**config.mk**
```make
export PLATFORM = asap7
export DESIGN_NAME = fft_frame_ctrl
export DESIGN_NICKNAME = d
export VERILOG_FILES = /design/src/rtl/fft_pkg.sv /design/src/rtl/fft_tag_delay.sv /design/src/rtl/fft_frame_ctrl.sv
export SDC_FILE = /design/constraint.sdc
export NUM_CORES = 1
export LEC_CHECK = 0
export BUFFER_PORTS_ARGS = -buffer_cell BUFx2_ASAP7_75t_R
export CAP_MARGIN = 10
export CORE_UTILIZATION = 28
export CORNER = TC
export CTS_BUF_LIST = BUFx4_ASAP7_75t_R BUFx8_ASAP7_75t_R BUFx16f_ASAP7_75t_R
export DETAILED_ROUTE_END_ITERATION = 7
export PLACE_DENSITY = 0.45
export SYNTH_ARGS = -nofsm -noshare
export SYNTH_HDL_FRONTEND = slang
export SYNTH_SLANG_ARGS = --single-unit
```
**constraint.sdc**
```tcl
# times in ps, capacitances in fF
create_clock -name clk -period 750 [get_ports clk]
set_input_delay 75 -clock clk [delete_from_list [all_inputs] [get_ports clk]]
set_output_delay 75 -clock clk [all_outputs]
set_load 2 [all_outputs]
```
**src/rtl/fft_pkg.sv**
```systemverilog
// ---------------------------------------------------------------------------
// fft_pkg
// Shared definitions for the 128-point radix-2 SDF FFT input controller.
//   FFT_N   : log2 of the transform size (width of cnt_1 and out_idx)
//   FFT_PTS : transform size in points
//   FFT_LAT : pipeline advances from sample accept to that sample's output
//             slot (127-deep delay lines plus 7 stage registers)
//   ctrl_state_t : frame controller states
// ---------------------------------------------------------------------------
package fft_pkg;

  localparam int FFT_N   = 7;
  localparam int FFT_PTS = 128;
  localparam int FFT_LAT = 134;

  typedef enum logic [1:0] {
    IDLE  = 2'd0,
    RUN   = 2'd1,
    DRAIN = 2'd2
  } ctrl_state_t;

endpackage

```
**src/rtl/fft_tag_delay.sv**
```systemverilog
// ---------------------------------------------------------------------------
// fft_tag_delay
// LAT-deep 1-bit shift register that travels alongside the FFT datapath and
// marks which pipeline slots hold real samples.
//   clk     : system clock
//   rst     : asynchronous active-high reset, clears every slot
//   en      : shift enable (pipeline advance)
//   din     : bit entering the head slot (1 = real sample, 0 = bubble)
//   tail    : bit in the last slot, i.e. the slot at the pipeline output
//   any_set : at least one slot holds a real sample
// The occupancy flag comes from a running population count updated with the
// bits entering and leaving, so it never needs a LAT-wide OR tree.
// ---------------------------------------------------------------------------
module fft_tag_delay
  import fft_pkg::*;
#(
  parameter int LAT = FFT_LAT
) (
  input  logic clk,
  input  logic rst,
  input  logic en,
  input  logic din,
  output logic tail,
  output logic any_set
);

  localparam int CW = $clog2(LAT + 1);

  logic [LAT-1:0] tag_reg;
  logic [CW-1:0]  pop_reg;

  always_ff @(posedge clk or posedge rst) begin
    if (rst) begin
      tag_reg[0] <= 1'b0;
    end else if (en) begin
      tag_reg[0] <= din;
    end
  end

  genvar gi;
  generate
    for (gi = 1; gi < LAT; gi++) begin : g_tag
      always_ff @(posedge clk or posedge rst) begin
        if (rst) begin
          tag_reg[gi] <= 1'b0;
        end else if (en) begin
          tag_reg[gi] <= tag_reg[gi-1];
        end
      end
    end
  endgenerate

  // Count of set slots: +1 for a real bit entering, -1 for one leaving.
  always_ff @(posedge clk or posedge rst) begin
    if (rst) begin
      pop_reg <= '0;
    end else if (en) begin
      pop_reg <= pop_reg + CW'(din) - CW'(tag_reg[LAT-1]);
    end
  end

  assign tail    = tag_reg[LAT-1];
  assign any_set = (pop_reg != '0);

endmodule

```
**src/rtl/fft_frame_ctrl.sv**
```systemverilog
// ---------------------------------------------------------------------------
// fft_frame_ctrl
// Input frame controller for the 128-point radix-2 SDF FFT pipeline.
// Accepts the sample stream, produces the free-running stage-1 counter and
// the pipeline advance enable, tags real samples so the output slots can be
// flagged valid, and zero-fills the pipeline to drain it after a frame.
//   clk       in   system clock
//   rst       in   asynchronous active-high reset
//   in_valid  in   input sample present
//   in_sop    in   first sample of a frame (qualified by in_valid)
//   in_ready  out  sample accepted when in_valid & in_ready
//   stage_en  out  pipeline advance enable for all stages (combinational)
//   cnt_1     out  stage-1 sample counter (registered)
//   out_valid out  pipeline output slot holds a real sample this cycle
//   out_sop   out  first output of a frame
//   out_idx   out  output index within frame (registered, wraps)
//   busy      out  controller not idle
//   err_sop   out  one-cycle protocol-error pulse (registered)
// ---------------------------------------------------------------------------
module fft_frame_ctrl
  import fft_pkg::*;
#(
  parameter int N   = FFT_N,
  parameter int LAT = FFT_LAT
) (
  input  logic         clk,
  input  logic         rst,
  input  logic         in_valid,
  input  logic         in_sop,
  output logic         in_ready,
  output logic         stage_en,
  output logic [N-1:0] cnt_1,
  output logic         out_valid,
  output logic         out_sop,
  output logic [N-1:0] out_idx,
  output logic         busy,
  output logic         err_sop
);

  ctrl_state_t  state_reg, state_next;
  logic [N-1:0] cnt_reg, cnt_next;
  logic [N-1:0] idx_reg;
  logic         err_reg, err_next;
  logic         sample_real;
  logic         tag_tail, tag_any;
  logic         cnt_zero, cnt_last, sop_in;

  assign cnt_zero = (cnt_reg == '0);
  assign cnt_last = (cnt_reg == '1);
  assign sop_in   = in_valid & in_sop;

  always_ff @(posedge clk or posedge rst) begin
    if (rst) begin
      state_reg <= IDLE;
      cnt_reg   <= '0;
      err_reg   <= 1'b0;
    end else begin
      state_reg <= state_next;
      cnt_reg   <= cnt_next;
      err_reg   <= err_next;
    end
  end

  always_comb begin
    state_next  = state_reg;
    in_ready    = 1'b1;
    stage_en    = 1'b0;
    sample_real = 1'b0;
    err_next    = 1'b0;
    case (state_reg)
      IDLE: begin
        // Only a frame start moves the pipeline; stray data is dropped.
        stage_en    = sop_in;
        sample_real = sop_in;
        err_next    = in_valid & ~in_sop;
        if (sop_in) state_next = RUN;
      end
      RUN: begin
        // A missing sample stalls every stage together.
        stage_en    = in_valid;
        sample_real = in_valid;
        err_next    = sop_in & ~cnt_zero;
        if (in_valid && cnt_last) state_next = DRAIN;
      end
      DRAIN: begin
        // Bubbles keep flowing so butterfly timing stays aligned; a new
        // frame can only start on a frame boundary (cnt_1 == 0).
        stage_en = 1'b1;
        in_ready = cnt_zero;
        if (cnt_zero) begin
          sample_real = sop_in;
          err_next    = in_valid & ~in_sop;
          if (sop_in) begin
            state_next = RUN;
          end else if (!tag_any) begin
            state_next = IDLE;
          end
        end
      end
      default: state_next = IDLE;
    endcase
  end

  // The counter stays at zero when falling back to IDLE so the next frame
  // starts from a clean boundary.
  always_comb begin
    cnt_next = cnt_reg;
    if (stage_en && (state_next != IDLE)) cnt_next = cnt_reg + N'(1);
  end

  fft_tag_delay #(
    .LAT(LAT)
  ) u_tag (
    .clk    (clk),
    .rst    (rst),
    .en     (stage_en),
    .din    (sample_real),
    .tail   (tag_tail),
    .any_set(tag_any)
  );

  assign out_valid = stage_en & tag_tail;
  assign out_sop   = out_valid & (idx_reg == '0);

  always_ff @(posedge clk or posedge rst) begin
    if (rst) begin
      idx_reg <= '0;
    end else if (out_valid) begin
      idx_reg <= idx_reg + N'(1);
    end
  end

  assign cnt_1   = cnt_reg;
  assign out_idx = idx_reg;
  assign busy    = (state_reg != IDLE);
  assign err_sop = err_reg;

endmodule
```
======== Yosys cells after proc, flatten, opt, wreduce, memory -nomap -nowiden ========
Cells that the tools add are included.
operators by class
  reductions and logical operators ........ 8
  equality and inequality tests ........... 3
  mux-type cells .......................... 12
  bitwise logic cells ..................... 7
  add/subtract/negate cells ............... 4
operators with widths
  operator               number
  $add A7 B1 Y7 const B  2
  $logic_not A7 Y1       2
  $mux W2                5
  $pmux W1 S3            3
  $add A8 B1 Y8          1
  $reduce_bool A8 Y1     1
  $sub A8 B1 Y8          1
  $eq A7 B7 Y1 const B   1
  $pmux W2 S3            1
  $and A1 B1 Y1          5
  $reduce_bool A2 Y1     2
  $mux W1                3
  $eq A2 B1 Y1 const B   1
  $eq A2 B2 Y1 const B   1
  $logic_and A1 B1 Y1    2
  $logic_not A2 Y1       1
  $not A1 Y1             2
word-level totals
  word-level logic and storage cells ...... 173
  flip-flop bits (word level) ............. 159
  output and inout bits ................... 20

======== Depth between registers and ports, before layout ========
Gate-level depths: netlist of run 1.
  depth after elaboration ................. 7
  mapped depth ............................ 11

======== By module ========
A second synthesis of run 1 with hierarchy kept.
second synthesis, totals
  cells, all modules ...................... 596
  area, all modules ....................... 103.635 µm²
modules (own cells, without submodules)
  module          seq. area each (µm²)  area each (µm²)  cells an instance  instances
  fft_tag_delay   53.829                89.784           500                1
  fft_frame_ctrl  6.444                 13.851           96                 1

======== Least setup slack after synthesis of run 1 ========
No wires, ideal clock.
  path kind ............................... register to register
  start ................................... register state_reg[0]
  end ..................................... register u_tag.pop_reg[6]
  path buffers ............................ 1
  period minus slack after synthesis ...... 371.3 ps
  stages on the path, launching flop included .. 12
  setup slack ............................. 378.7 ps
  data required time ...................... 731.1 ps
  data arrival time ....................... 352.5 ps
  cells stage by stage .................... DFFASRHQNx1 INVx2 OA211x2 BUFx6f NOR2x1 AOI21x1 FAx1 AND2x2 AND5x1 INVx1 AO21x1 XNOR2x2
on the way
  word-level cells in the longest chain between the ends .. 4
  elaborated cells between the ends (all ways) .. 7
  classes of those cells .................. add/sub: 2; eq/ne: 2; mux: 2; reduce/logical: 1
RTL lines
  element                                     line                  text
  from (decl)                                 fft_frame_ctrl.sv:40  ctrl_state_t state_reg, state_next;
  from (signal assigned)                      fft_frame_ctrl.sv:58  state_reg <= state_next;
  $eq A2 B2 Y1, or another cell as far along  fft_frame_ctrl.sv:70  case (state_reg)
  $pmux W1 S3                                 fft_frame_ctrl.sv:70
  $add A8 B1 Y8                               fft_tag_delay.sv:58   pop_reg <= pop_reg + CW'(din) - CW'(tag_reg[LAT-1]);
  $sub A8 B1 Y8                               fft_tag_delay.sv:58
  to (signal assigned)                        fft_tag_delay.sv:58
  to (decl)                                   fft_tag_delay.sv:30   logic [CW-1:0] pop_reg;
Parallel ways exist; a longest one is shown, timed or not.
A chain may end at the register's enable or synchronous reset.

======== Final worst setup path of run 1 ========
  start ................................... register state_reg[1]
  end ..................................... output out_sop
on the way
  word-level cells in the longest chain between the ends .. 4
  elaborated cells between the ends (all ways) .. 6
  classes of those cells .................. eq/ne: 2; mux: 1; bitwise: 2; reduce/logical: 1
RTL lines
  element                                     line                   text
  $eq A2 B2 Y1, or another cell as far along  fft_frame_ctrl.sv:70
  $pmux W1 S3 (*)                             fft_frame_ctrl.sv:70
  $and A1 B1 Y1 (*)                           fft_frame_ctrl.sv:122  assign out_valid = stage_en & tag_tail;
  $and A1 B1 Y1 (*)                           fft_frame_ctrl.sv:123  assign out_sop = out_valid & (idx_reg == '0);
  to (decl)                                   fft_frame_ctrl.sv:34   output logic out_sop,
Mark *: on every way between the ends. The rest lies on a longest branch, timed or not.

==> results of run 1 <==
kinds of logic (layout without fill, tap and decap cells):
kind of cell | count (synthesis) | after routing | synth area share (%)
AO/OA/AOI/OAI | 160 | 160 | 18.0
buffers and inverters | 64 | 89 | 3.93
XOR/XNOR | 18 | 18 | 2.83
adder cells (fa/ha/maj) | 1 | 1 | 0.198
AND/OR/NAND/NOR | 189 | 189 | 16.5
other | 1 | 159 | 0.0425
flip-flops | 159 | 159 | 58.5
power by group:
group / internal [W] / switching (W) / total, W
Sequential: 0.000246 / 0.0000252 / 0.000271
Combinational: 0.0000510 / 0.0000661 / 0.000117
Clock: 0.000176 / 0.000107 / 0.000283
timing repair:
action                                 CTS  global route
hold buffers                             2             0
endpoints found under the hold margin   38             0
resized for setup                        0             0
setup endpoints to repair                0             0
area by class of cell:
class | instances | area, um^2
clock buffer | 22 | 6.04
timing repair buffer | 28 | 2.20
multi-input combinational | 368 | 38.7
inverter | 29 | 1.39
clock inverter | 10 | 0.729
tie | 159 | 6.95
fill | 1632 | 241
tap | 140 | 4.08
sequential | 159 | 60.3
layout by cell type (no fill, tap or decap), types with 8 or more instances in the layout:
master       count
DFFASRHQNx1    159
TIEHIx1        159
AND2x2         142
OA21x2           8
NAND2x1          8
XNOR2x2         14
BUFx16f         16
OR3x1            8
AOI21x1        134
INVx1           26
BUFx2           25
critical path, delay by kind of cell, from the launching register on:
| family | cells | cell delay (ps) |
|---|---|---|
| buffers and inverters | 3 | 164 |
| flip-flops | 1 | 88 |
| AND/OR/NAND/NOR | 4 | 194 |
per-stage QoR:
stage	util [%]	worst slack [ps]	instances	hold slack, ps	power, W
finish	33.3	103	915	4.09	0.000671
global route	33.3	71.4	915	0.157	0.000694
CTS	33.3	97.5	915	1.62	0.000678
detailed placement	31.4	211	881	56.7	0.000394
global placement	31.4	222	881	56.4	0.000392
floorplan	-	243	750	55.3	0.000376
worst max-delay path by stage:
stage                 startpoint               end  depth (start not counted)
global route        state_reg[0]           out_sop                          7
detailed placement  state_reg[0]  u_tag.pop_reg[7]                          7
floorplan                    rst          cnt_1[0]                          1
finish              state_reg[1]           out_sop                          7
CTS                 state_reg[0]           out_sop                          7
global placement    state_reg[1]  u_tag.pop_reg[7]                          6
metal layers:
layer | GRT usage, % | wire length, um | vias to the layer above
M1 | - | - | 2118
M2 | 9.90 | 648 | 3435
M3 | 9.23 | 807 | 177
M4 | 1.71 | 90 | 22
M5 | 1.26 | 25 | 0
M6 | 0 | 0 | 0
M7 | 0 | 0 | -
==> impl_metrics.py, run 1 <==
metrics = {
    "run_status": {
        "status": "complete, no violations",
    },
    "clock_network": {
        "cts_root_buf": "BUFx4",
        "cts_max_path_buffers": 2,
        "path_clk_slew_ps": 15,
        "cts_sinks": 159,
        "postCtsSetupBuffers": 0,
        "cts_tree": "done",
        "ctsHtreeMaxLevel": 4,
        "clock_latency_ps": 107,
        "cts_buffers": 17,
    },
    "grt": {
        "grt.total_usage_pct": 4.52,
        "grt_pass1_vias": 5699,
        "grt_remaining_overflow": 0,
        "grt_pass1_wl_um": 2710,
        "grt_max_degree": 105,
    },
    "sta": {
        "finalHoldViolCount": 0,
        "final.min_clock_period_ps": 647,
        "timing.final.max_slew_violations": 0,
        "worst_pin_slew_ps": 214,
        "grt_setup_unrepaired": "no",
        "fin_crit_sh_pct": 86.2,
        "setup_viol": 0,
        "max_freq_mhz": 1550,
        "finClkSkew_ps": 6.65,
        "tns_ps": 0,
        "max_slew_margin_pct": 33.2,
    },
    "synthesis": {
        "synth_top_cells_by_area": "DFFASRHQNx1 58%, AOI21x1 15%, AND2x2 12%, XNOR2x2 2.2%, BUFx2 2.1%",
        "synth_cell_type_count": 31,
        "synth_ff_type": "DFFASRHQNx1",
        "syn-cell-area_um2": 103,
        "yosysTopAreaCell": "DFFASRHQNx1",
        "synth_seq_cells": 159,
        "synth_common_cells": "159 x DFFASRHQNx1, 142 x AND2x2, 134 x AOI21x1, 29 x BUFx2, 27 x INVx1",
        "yosysWarnings": 1,
        "async_reset_ff_share_pct": 100,
        "yosysSeqAreaShare_pct": 58.5,
        "syn_area_per_cell_um2": 0.174,
        "synth.most_common_cell": "DFFASRHQNx1",
        "yosysTopAreaCellShare_pct": 58.5,
        "synth_cells": 592,
    },
    "drt": {
        "postRouteAntennaNets": 0,
        "via_per_inst": 6.29,
        "routed_wirelength_um": 1570,
        "wire_per_inst_um": 1.72,
        "drt_first_iter_violations": 109,
        "drc": 0,
        "dr_total_vias": 5752,
        "dr.pass1.iters": 4,
    },
    "setup_path": {
        "slowest_delay_ps": 110,
        "required_ps": 675,
        "rrSetupSlack_ps": 209,
        "worst-r2r-cell-count": 7,
        "crit_arrival_ps": 572,
        "cp-end-kind": "primary output",
        "critPathSlowestCell": "INVx5",
        "reg2reg_to": "u_tag.pop_reg[7]",
        "crit_top_cell": "AND2x2",
        "cp-start-kind": "flop",
        "r2r-start": "state_reg[1]",
        "cp_max_fo": 62,
        "worstPathCellList": "INVx1 -> AND2x2 -> NOR2x2 -> INVx5 -> AND2x2 -> AND5x1 -> BUFx2",
        "critPathKind": "reg -> out",
    },
    "floorplanning": {
        "io_pins": 24,
        "start_util_pct": 28.5,
        "core_area_um2": 361,
        "dieArea_um2": 449,
        "rows": 70,
        "die_y_um": 21.2,
        "die_w_um": 21.2,
    },
    "final_layout": {
        "num-nets-final": 767,
        "largest_register_ffs": 133,
        "syn2layout_area_growth_pct": 16.8,
        "postLayoutCellArea_um2": 120,
        "diodes": 0,
        "drive_gt1_share_pct": 31.0,
    },
    "min_path": {
        "min_path_type": "in -> async",
    },
    "power": {
        "peakVddDrop_mv": 1.96,
        "p_leak_nw": 94.5,
        "cellPowerDensity_nw_per_um2": 5580,
    },
    "place": {
        "gp_congestion": 0.523,
        "placed_area_um2": 113,
        "port_buffers": 23,
        "dp_hpwl_um": 920,
    },
    "job": {
        "max_cap_viol_count": 0,
    },
}
Note: power is estimated with default switching activity, not from simulation.
==> inputs of run 2 (changes only) <==
- CORE_ASPECT_RATIO: not set -> 1.75
==> impl_metrics.py, run 2 (same netlist as run 1, synthesis figures left out) <==
metrics = {
    "run_status": {
        "status": "complete, no violations",
    },
    "final_layout": {
        "drive_gt1_share_pct": 30.5,
        "most-common-layout-cells": "159 x DFFASRHQNx1, 159 x TIEHIx1, 142 x AND2x2",
        "syn2layout_area_growth_pct": 17.7,
        "num-nets-final": 765,
        "diodes": 0,
        "fillerInstances": 1649,
        "final_cells": 956,
        "largest_register_ffs": 133,
    },
    "drt": {
        "dr.pass1.iters": 3,
        "routed_wirelength_um": 1600,
        "dr_wl_m4_um": 62,
        "postRouteAntennaNets": 0,
        "dr_total_vias": 5717,
        "wl_m3_um": 891,
        "wire_per_inst_um": 1.68,
        "drc": 0,
        "drt_first_iter_violations": 109,
        "wl_m2_um": 605,
        "via_per_inst": 5.98,
    },
    "clock_network": {
        "path_clk_slew_ps": 12,
        "ctsHtreeMaxLevel": 4,
        "cts_root_buf": "BUFx8",
        "cts.hold.buffers_added": 0,
        "cts_tree": "done",
        "post_cts_resized": 0,
        "clock_latency_ps": 81,
        "cts_buffers": 17,
        "cts_sinks": 159,
        "postCtsSetupBuffers": 0,
        "cts_max_path_buffers": 2,
    },
    "setup_path": {
        "slowest_delay_ps": 84,
        "worstPathCellList": "INVx2 -> OA211x2 -> NOR2x2 -> INVx5 -> AND2x2 -> AND5x1 -> BUFx2",
        "crit_start": "state_reg[0]",
        "reg2reg_to": "u_tag.tag_reg[124]",
        "required_ps": 675,
        "rrSetupSlack_ps": 258,
        "worst-r2r-cell-count": 5,
        "critPathKind": "reg -> out",
        "cp-end-kind": "primary output",
        "critPathSlowestCell": "INVx5",
        "cp-start-kind": "flop",
        "crit_buf_inv": 3,
        "cp_max_fo": 64,
        "crit_family": "simple AND/OR/NAND/NOR gates",
        "crit_arrival_ps": 495,
        "r2r-start": "state_reg[1]",
    },
    "grt": {
        "grt.busiest_layer": "M3",
        "m2_usage_pct": 9.53,
        "grt_pass1_wl_um": 2770,
        "grt_remaining_overflow": 0,
        "grtUsagem3_pct": 10.0,
        "grt_max_degree": 113,
        "grt.total_usage_pct": 4.67,
        "use_m4_pct": 1.42,
        "grt_pass1_vias": 5750,
    },
    "min_path": {
        "hp-start": "in_valid",
        "holdPathEnd": "err_sop",
        "min_path_type": "in -> reg",
        "holdPathStages": 2,
    },
    "sta": {
        "fin_crit_sh_pct": 76.0,
        "setup_slack_ps": 180,
        "max_slew_margin_pct": 9.28,
        "worst_pin_slew_ps": 290,
        "tns_ps": 0,
        "grt_setup_unrepaired": "no",
        "timing.final.max_slew_violations": 0,
        "finalHoldViolCount": 0,
        "max_freq_mhz": 1750,
        "setup_viol": 0,
        "finClkSkew_ps": 9.35,
        "final.min_clock_period_ps": 570,
    },
    "floorplanning": {
        "rows": 93,
        "die_y_um": 27.4,
        "start_util_pct": 28.4,
        "io_pins": 24,
        "core_area_um2": 363,
        "dieArea_um2": 452,
        "die_w_um": 16.5,
    },
    "place": {
        "port_buffers": 23,
        "dp_hpwl_um": 968,
        "pre_cts_slack_ps": 260,
        "gp_congestion": 0.505,
        "placed_cells": 927,
    },
    "power": {
        "p_leak_nw": 94.1,
        "peakVddDrop_mv": 1.77,
        "cellPowerDensity_nw_per_um2": 5440,
    },
    "job": {
        "max_cap_viol_count": 0,
    },
}
## run 2: cell count changes in the layout (fill, tap and decap cells not counted)
| cell | previous run | this run |
|---|---|---|
| BUFx6f | 2 | 3 |
| BUFx3 | 1 | 0 |
| INVx4 | 4 | 1 |
| BUFx2 | 25 | 23 |
## run 2: through the flow
step | total power (W) | hold slack, ps | util [%] | area, um^2
2_1_floorplan | 0.000376 | 55.3 | - | 110
3_3_place_gp | 0.000393 | 56.4 | 31.6 | 115
3_5_place_dp | 0.000394 | 56.6 | 31.6 | 115
4_1_cts | 0.000669 | 15.6 | 33.4 | 121
5_1_grt | 0.000685 | 13.6 | 33.4 | 121
6_report | 0.000661 | 18.5 | 33.4 | 121
## run 2: area by class of cell
class	count	area, um^2	share of cell area, %
repair buffers	26	2.11	1.74
clock buffers	22	6.04	4.98
well taps	186	5.42	4.47
flip-flops and latches	159	60.3	49.7
inverters	29	1.39	1.14
tie cells	159	6.95	5.73
multi-input cells	368	38.7	31.9
clock inverters	7	0.467	0.385
## run 2: layer usage
metal	vias up	part of all wire, %
M7	-	0
M6	0	0
M5	0	2.6
M4	28	3.9
M3	127	56
M2	3452	38
M1	2110	-
## run 2: power breakdown
group | switching (W) | leakage [nW] | internal (W) | total (W)
registers | 0.0000250 | 32.3 | 0.000246 | 0.000271
logic | 0.0000661 | 52.0 | 0.0000510 | 0.000117
clock network | 0.000102 | 9.84 | 0.000171 | 0.000272
total | 0.000193 | 94.1 | 0.000468 | 0.000661
## run 2: worst max path at each step
stage | to | slack (ps) | depth (start not counted)
global placement | out_sop | 269 | 7
floorplan | cnt_1[0] | 243 | 1
detailed placement | out_sop | 260 | 7
finish | out_sop | 180 | 7
CTS | out_sop | 171 | 7
global route | out_sop | 154 | 7
## run 2: worst register-to-register path: stages, from the launching register on
cell	delay [ps]
DFFASRHQNx1	87
OA211x2	71
NOR2x2	63
INVx5	78
BUFx6f	94
AOI21x1	71
